===== config.mk =====
export PLATFORM = asap7
export DESIGN_NAME = alu_exec_unit
export DESIGN_NICKNAME = d
export VERILOG_FILES = /design/src/rtl/alu_exec_unit.sv
export SDC_FILE = /design/constraint.sdc
export NUM_CORES = 1
export LEC_CHECK = 0
export BUFFER_PORTS_ARGS = -buffer_cell BUFx2_ASAP7_75t_R
export CAP_MARGIN = 0
export CORE_MARGIN = 1
export CORE_UTILIZATION = 27
export CORNER = WC
export CTS_BUF_LIST = BUFx4_ASAP7_75t_R
export CTS_CLUSTER_SIZE = 28
export DETAILED_ROUTE_END_ITERATION = 7
export SYNTH_ARGS = -nofsm -noshare
export SYNTH_HDL_FRONTEND = slang
export SYNTH_SLANG_ARGS = --single-unit

===== constraint.sdc =====
# times in ps, capacitances in fF
create_clock -name clk -period 875 [get_ports clk]
set_clock_uncertainty 20 [all_clocks]
set_input_delay 87.5 -clock clk [delete_from_list [all_inputs] [get_ports clk]]
set_output_delay 87.5 -clock clk [all_outputs]
set_load 5 [all_outputs]

===== src/rtl/alu_exec_unit.sv =====
// rtl/alu_exec_unit.sv - execute-stage ALU with iterative shifter and valid/ready handshake
module alu_exec_unit #(
    parameter int WIDTH = 32
) (
    input  logic             clk,
    input  logic             reset,
    input  logic             in_valid,
    output logic             in_ready,
    input  logic [4:0]       ALUCt,
    input  logic             Sign,
    input  logic [WIDTH-1:0] in_a,
    input  logic [WIDTH-1:0] in_b,
    input  logic             flush,
    output logic             out_valid,
    input  logic             out_ready,
    output logic [WIDTH-1:0] out_result,
    output logic             out_zero
);

    localparam logic [4:0] OP_AND = 5'b00000;
    localparam logic [4:0] OP_OR  = 5'b00001;
    localparam logic [4:0] OP_ADD = 5'b00010;
    localparam logic [4:0] OP_SUB = 5'b00110;
    localparam logic [4:0] OP_SLT = 5'b00111;
    localparam logic [4:0] OP_NOR = 5'b01100;
    localparam logic [4:0] OP_XOR = 5'b01101;
    localparam logic [4:0] OP_SLL = 5'b10000;
    localparam logic [4:0] OP_SRL = 5'b11000;
    localparam logic [4:0] OP_SRA = 5'b11001;

    typedef enum logic [1:0] {
        IDLE  = 2'd0,
        SHIFT = 2'd1,
        DONE  = 2'd2
    } state_t;

    typedef enum logic [1:0] {
        SH_LL = 2'd0,
        SH_RL = 2'd1,
        SH_RA = 2'd2
    } shift_t;

    state_t           state;
    shift_t           shkind;
    logic [4:0]       cnt;
    logic [WIDTH-1:0] shreg;

    logic             accept;
    logic             is_shift;
    shift_t           new_kind;
    logic [4:0]       shift_n;
    logic [WIDTH-1:0] alu_res;
    logic [WIDTH-1:0] shift_next;
    logic             lt;

    assign in_ready  = !flush && (state == IDLE || (state == DONE && out_ready));
    assign accept    = in_valid && in_ready;
    assign out_valid = (state == DONE);
    assign shift_n   = in_a[4:0];

    always_comb begin
        is_shift = 1'b0;
        new_kind = SH_LL;
        case (ALUCt)
            OP_SLL: begin is_shift = 1'b1; new_kind = SH_LL; end
            OP_SRL: begin is_shift = 1'b1; new_kind = SH_RL; end
            OP_SRA: begin is_shift = 1'b1; new_kind = SH_RA; end
            default: ;
        endcase
    end

    // Sign only steers the SLT comparison; everything else is sign-agnostic
    always_comb begin
        lt = Sign ? ($signed(in_a) < $signed(in_b)) : (in_a < in_b);
        case (ALUCt)
            OP_AND:  alu_res = in_a & in_b;
            OP_OR:   alu_res = in_a | in_b;
            OP_ADD:  alu_res = in_a + in_b;
            OP_SUB:  alu_res = in_a - in_b;
            OP_SLT:  alu_res = {{(WIDTH-1){1'b0}}, lt};
            OP_NOR:  alu_res = ~(in_a | in_b);
            OP_XOR:  alu_res = in_a ^ in_b;
            default: alu_res = in_a + in_b;
        endcase
    end

    always_comb begin
        case (shkind)
            SH_RL:   shift_next = {1'b0, shreg[WIDTH-1:1]};
            SH_RA:   shift_next = {shreg[WIDTH-1], shreg[WIDTH-1:1]};
            default: shift_next = {shreg[WIDTH-2:0], 1'b0};
        endcase
    end

    always_ff @(posedge clk or negedge reset) begin
        if (!reset) begin
            state      <= IDLE;
            shkind     <= SH_LL;
            cnt        <= 5'd0;
            shreg      <= '0;
            out_result <= '0;
            out_zero   <= 1'b1;
        end else if (flush) begin
            // result registers keep their last value; only the handshake is killed
            state <= IDLE;
            cnt   <= 5'd0;
        end else if (accept) begin
            if (is_shift) begin
                shreg  <= in_b;
                shkind <= new_kind;
                cnt    <= shift_n;
                if (shift_n == 5'd0) begin
                    out_result <= in_b;
                    out_zero   <= (in_b == '0);
                    state      <= DONE;
                end else begin
                    state <= SHIFT;
                end
            end else begin
                out_result <= alu_res;
                out_zero   <= (alu_res == '0);
                state      <= DONE;
            end
        end else begin
            case (state)
                SHIFT: begin
                    shreg <= shift_next;
                    cnt   <= cnt - 5'd1;
                    if (cnt == 5'd1) begin
                        out_result <= shift_next;
                        out_zero   <= (shift_next == '0);
                        state      <= DONE;
                    end
                end
                DONE: begin
                    if (out_ready) state <= IDLE;
                end
                default: ;
            endcase
        end
    end

endmodule


==> tab_implementation.tex <==
\begin{tabular}{lr}
\hline
Metric & Value \\
\hline
\multicolumn{2}{l}{\textbf{Yosys}} \\
Combined area of all synthesized cells & 162.2 µm² \\
Number of distinct library cell variants in the gate-level netlist after synthesis & 45 \\
Synthesized area per cell & 0.1145 µm² \\
Number of warnings reported in the yosys synthesis log & 1 \\
Complex-gate fraction of the synthesized area & 32.77\% \\
Gate Count Post-Synth & 1417 \\
Main synth FF type & DFFASRHQNx1\_ASAP7\_75t\_R \\
Post-synthesis adder-cell area fraction & 5.024\% \\
Share of flip-flops with an asynchronous set or reset after synthesis & 100.0\% \\
Register bit total from synthesis & 74 \\
Largest family of logic cells by synthesized area & compound AO/OA/AOI/OAI gates \\
Proportion of synthesized chip area in sequential cells & 17.29\% \\
Simple-gate share of the synthesized area & 26.57\% \\
Xor/xnor cell area share of the yosys netlist & 9.311\% \\
\multicolumn{2}{l}{\textbf{Clock tree}} \\
Post-CTS clock slew at the launch and capture registers of the worst setup and hold paths & 39 ps \\
TritonCTS buffer count & 9 \\
CTS tree & built \\
Number of post-CTS setup repair buffers & 0 \\
Sink Count & 74 \\
Clock latency of the later-clocked register in the worst-skew pair & around 100 ps \\
CTS root buffer & BUFx4\_ASAP7\_75t\_R \\
Count of hold-fix buffers inserted at cts & 1 \\
Deepest clock path buffer count & 2 \\
Post-cts gate resize count & 0 \\
Number of levels the H-tree was split into & 3 \\
\multicolumn{2}{l}{\textbf{Power and ir drop}} \\
Static leakage & 1738 nW \\
Power density over the cells & slightly above 3000 nW/µm² \\
Worst ir drop on vdd & 1187 µV \\
Power Total & 529.5 µW \\
\multicolumn{2}{l}{\textbf{STA}} \\
Final number of hold-violating endpoints & 0 \\
Worst slew pin tran & 227.6 ps \\
Total count of max-transition violations in the final report & 0 \\
Upper clock frequency limit & 1304 MHz \\
Setup violations, final & 0 \\
Headroom to the max-slew limit & 28.89\% \\
PnR worst setup slack & 108.3 ps \\
Shortest period the worst path allows & 766.7 ps \\
Worst hold margin & just over 20 ps \\
Accumulated negative setup slack & 0 ps \\
RSZ-0062 raised after global routing & no \\
Final clock period utilization by the worst path & 87.63\% \\
\multicolumn{2}{l}{\textbf{Routing}} \\
Average wire length per cell after detail routing & 2.847 µm \\
Pre-Repair DR Iteration Count & 4 \\
Residual antenna-violating net count after detailed routing & 0 \\
Total wire length & 4868 µm \\
Average via count per standard cell & $\sim$8.1 \\
Iteration-0 DRC Markers & about 360 \\
Count of vias placed by the detailed router & 13849 \\
DRC errors left & 0 \\
\multicolumn{2}{l}{\textbf{Floorplan}} \\
Initial core utilization & a little over a quarter \\
Core Area & 594.4 µm² \\
Die Y & 26.51 µm \\
Io pins & 110 \\
DIE WIDTH & 26.51 µm \\
Count of standard-cell rows & 90 \\
Die Area & 702.9 µm² \\
\multicolumn{2}{l}{\textbf{Setup path}} \\
Crit end category & register \\
Worst Setup SP & cnt[0] \\
Largest driver fanout on the critical path & 6 \\
Worst EP required & approximately 920 ps \\
Reg-to-reg critical path startpoint & cnt[0] \\
Kind of start point of the critical path & register \\
Class of the most critical setup path & reg2reg \\
Arrival time worst endpoint & 817 ps \\
\multicolumn{2}{l}{\textbf{Placed design}} \\
Pre-CTS setup slack & 18.37 ps \\
Cell area reported after detailed placement & 172.2 µm² \\
Global placement routability congestion & 0.5965 \\
Number of buffer cells added on primary ports & 109 \\
Post-placement cell count & 1693 \\
Sum of net half-perimeters after detailed placement & 3944 µm \\
\multicolumn{2}{l}{\textbf{Layout}} \\
Layout cell share with drive strength beyond 1 & approximately 41\% \\
Util after Layout & between 20\% and 30\% \\
Area taken by flip-flops and latches & 28.05 µm² \\
Multi-input gate area in the final layout & between 100 and 150 µm² \\
Fill cells & approximately 2800 \\
Post-route cell area & around 170 µm² \\
Number of standard cells in the layout, taps in and fillers out & 1710 \\
Net total in the final layout & 1602 \\
Commonest cells after routing, fill and taps aside & AO21x1\_ASAP7\_75t\_R (137), BUFx2\_ASAP7\_75t\_R (129), NAND2x1\_ASAP7\_75t\_R (127) \\
Diode insertion count for antenna repair & 0 \\
Synthesis-to-layout area growth & 7.100\% \\
Most common cell after layout, fill and taps aside & AO21x1\_ASAP7\_75t\_R \\
\multicolumn{2}{l}{\textbf{GRT}} \\
Global Route Usage Sum & 8.166\% \\
Wire length of the first global-routing pass & 7138 µm \\
Via count of the first global-routing pass & 11932 \\
Leftover overflow at the end of global routing & 0 \\
Pin count of the biggest net entering global routing & 67 \\
\multicolumn{2}{l}{\textbf{Status}} \\
Run status & complete, no violations \\
\multicolumn{2}{l}{\textbf{Min path}} \\
Source of the worst hold timing path & in\_a[4] \\
Worst hold-check path type & in2reg \\
\multicolumn{2}{l}{\textbf{Job}} \\
Max-capacitance violation count & 0 \\
\hline
\end{tabular}
## final cells by class
class | count | share of cell area (%)
inverters | 127 | 3.214
repair buffers | 141 | 6.117
well taps | 180 | 3.021
clock buffers | 9 | 0.5287
multi-input cells | 1098 | 68.79
flip-flops and latches | 74 | 16.14
tie cells | 74 | 1.863
clock inverters | 7 | 0.3189
## sequential cells by signal, summed over array words and instances (netlist names)
name,cells
cnt,5
out_result,32
out_zero,1
shkind,2
shreg,32
state,2
## worst paths after layout
check                      depth (start not counted)  slack, ps        endpoint
min in group asynchronous                          2         22  out_result[22]
setup / recovery                                  12        108        out_zero
hold / removal                                     3         21          cnt[4]
setup reg to reg                                  12        108        out_zero
max in group asynchronous                          3        626        state[1]
hold reg to reg                                    1         64  out_result[14]
## critical path: stages (launching register included)
cell and delay [ps]:
DFFASRHQNx1_ASAP7_75t_R 125, INVx1_ASAP7_75t_R 33, AND4x1_ASAP7_75t_R 48, AO32x1_ASAP7_75t_R 48
NAND2x1_ASAP7_75t_R 20, AO21x2_ASAP7_75t_R 43, AO21x1_ASAP7_75t_R 36, OR4x1_ASAP7_75t_R 58
OR5x1_ASAP7_75t_R 75, OR5x1_ASAP7_75t_R 74, OR5x1_ASAP7_75t_R 60, OR5x1_ASAP7_75t_R 75
OAI21x1_ASAP7_75t_R 22
## cells in the mapped netlist, types with 3 or more instances
library cell | n | area [µm²]
AND4x1_ASAP7_75t_R | 14 | 1.429
AND3x1_ASAP7_75t_R | 47 | 4.112
OR2x2_ASAP7_75t_R | 31 | 2.712
INVx1_ASAP7_75t_R | 126 | 5.511
AO32x1_ASAP7_75t_R | 7 | 0.8165
AO221x1_ASAP7_75t_R | 60 | 8.748
NOR3x1_ASAP7_75t_R | 3 | 0.4811
OA21x2_ASAP7_75t_R | 106 | 10.82
NOR2x1_ASAP7_75t_R | 59 | 5.161
DFFASRHQNx1_ASAP7_75t_R | 74 | 28.05
AOI22x1_ASAP7_75t_R | 7 | 1.021
AO22x1_ASAP7_75t_R | 3 | 0.3937
AO222x2_ASAP7_75t_R | 4 | 0.6998
OAI22x1_ASAP7_75t_R | 6 | 0.8748
XNOR2x2_ASAP7_75t_R | 64 | 10.26
AOI221x1_ASAP7_75t_R | 6 | 1.225
MAJx2_ASAP7_75t_R | 59 | 7.742
AOI21x1_ASAP7_75t_R | 27 | 3.149
AND2x2_ASAP7_75t_R | 113 | 9.885
AND5x1_ASAP7_75t_R | 5 | 0.5832
BUFx6f_ASAP7_75t_R | 5 | 0.7290
AO211x2_ASAP7_75t_R | 4 | 0.9331
BUFx3_ASAP7_75t_R | 6 | 0.5249
OR5x1_ASAP7_75t_R | 9 | 1.050
BUFx2_ASAP7_75t_R | 104 | 7.582
AOI211x1_ASAP7_75t_R | 14 | 2.449
OR4x1_ASAP7_75t_R | 18 | 1.837
OAI21x1_ASAP7_75t_R | 25 | 2.916
AO21x1_ASAP7_75t_R | 138 | 12.07
NAND2x1_ASAP7_75t_R | 127 | 11.11
XOR2x2_ASAP7_75t_R | 28 | 4.491
OA211x2_ASAP7_75t_R | 56 | 6.532
OR3x1_ASAP7_75t_R | 46 | 4.024
## kinds of logic (layout without fill, tap and decap cells)
logic type | Yosys count | in the layout
and+or+nand+nor | 477 | 477
AOI/OAI and AO/OA | 466 | 466
buffers and inverters | 244 | 284
xor gates and xnor gates | 94 | 94
DFF | 74 | 74
adders and majority gates | 61 | 61
other | 1 | 74
## power by group
part	switching [mW]	leakage, nW	total, mW	internal (mW)
Clock	0.0311	23.3	0.0484	0.0173
Sequential	0.0274	203	0.147	0.119
Combinational	0.171	1510	0.335	0.162
Total	0.229	1740	0.530	0.298
## metal layers
metal / track usage [%] / up-vias / routed length [µm]
M7: 0 / - / 0
M6: 0 / 0 / 0
M5: 2.206 / 0 / 182
M4: 1.934 / 107 / 527
M3: 15.58 / 880 / 2246
M2: 20.07 / 7737 / 1912
M1: - / 5125 / -
Note: power is estimated with default switching activity, not from simulation.
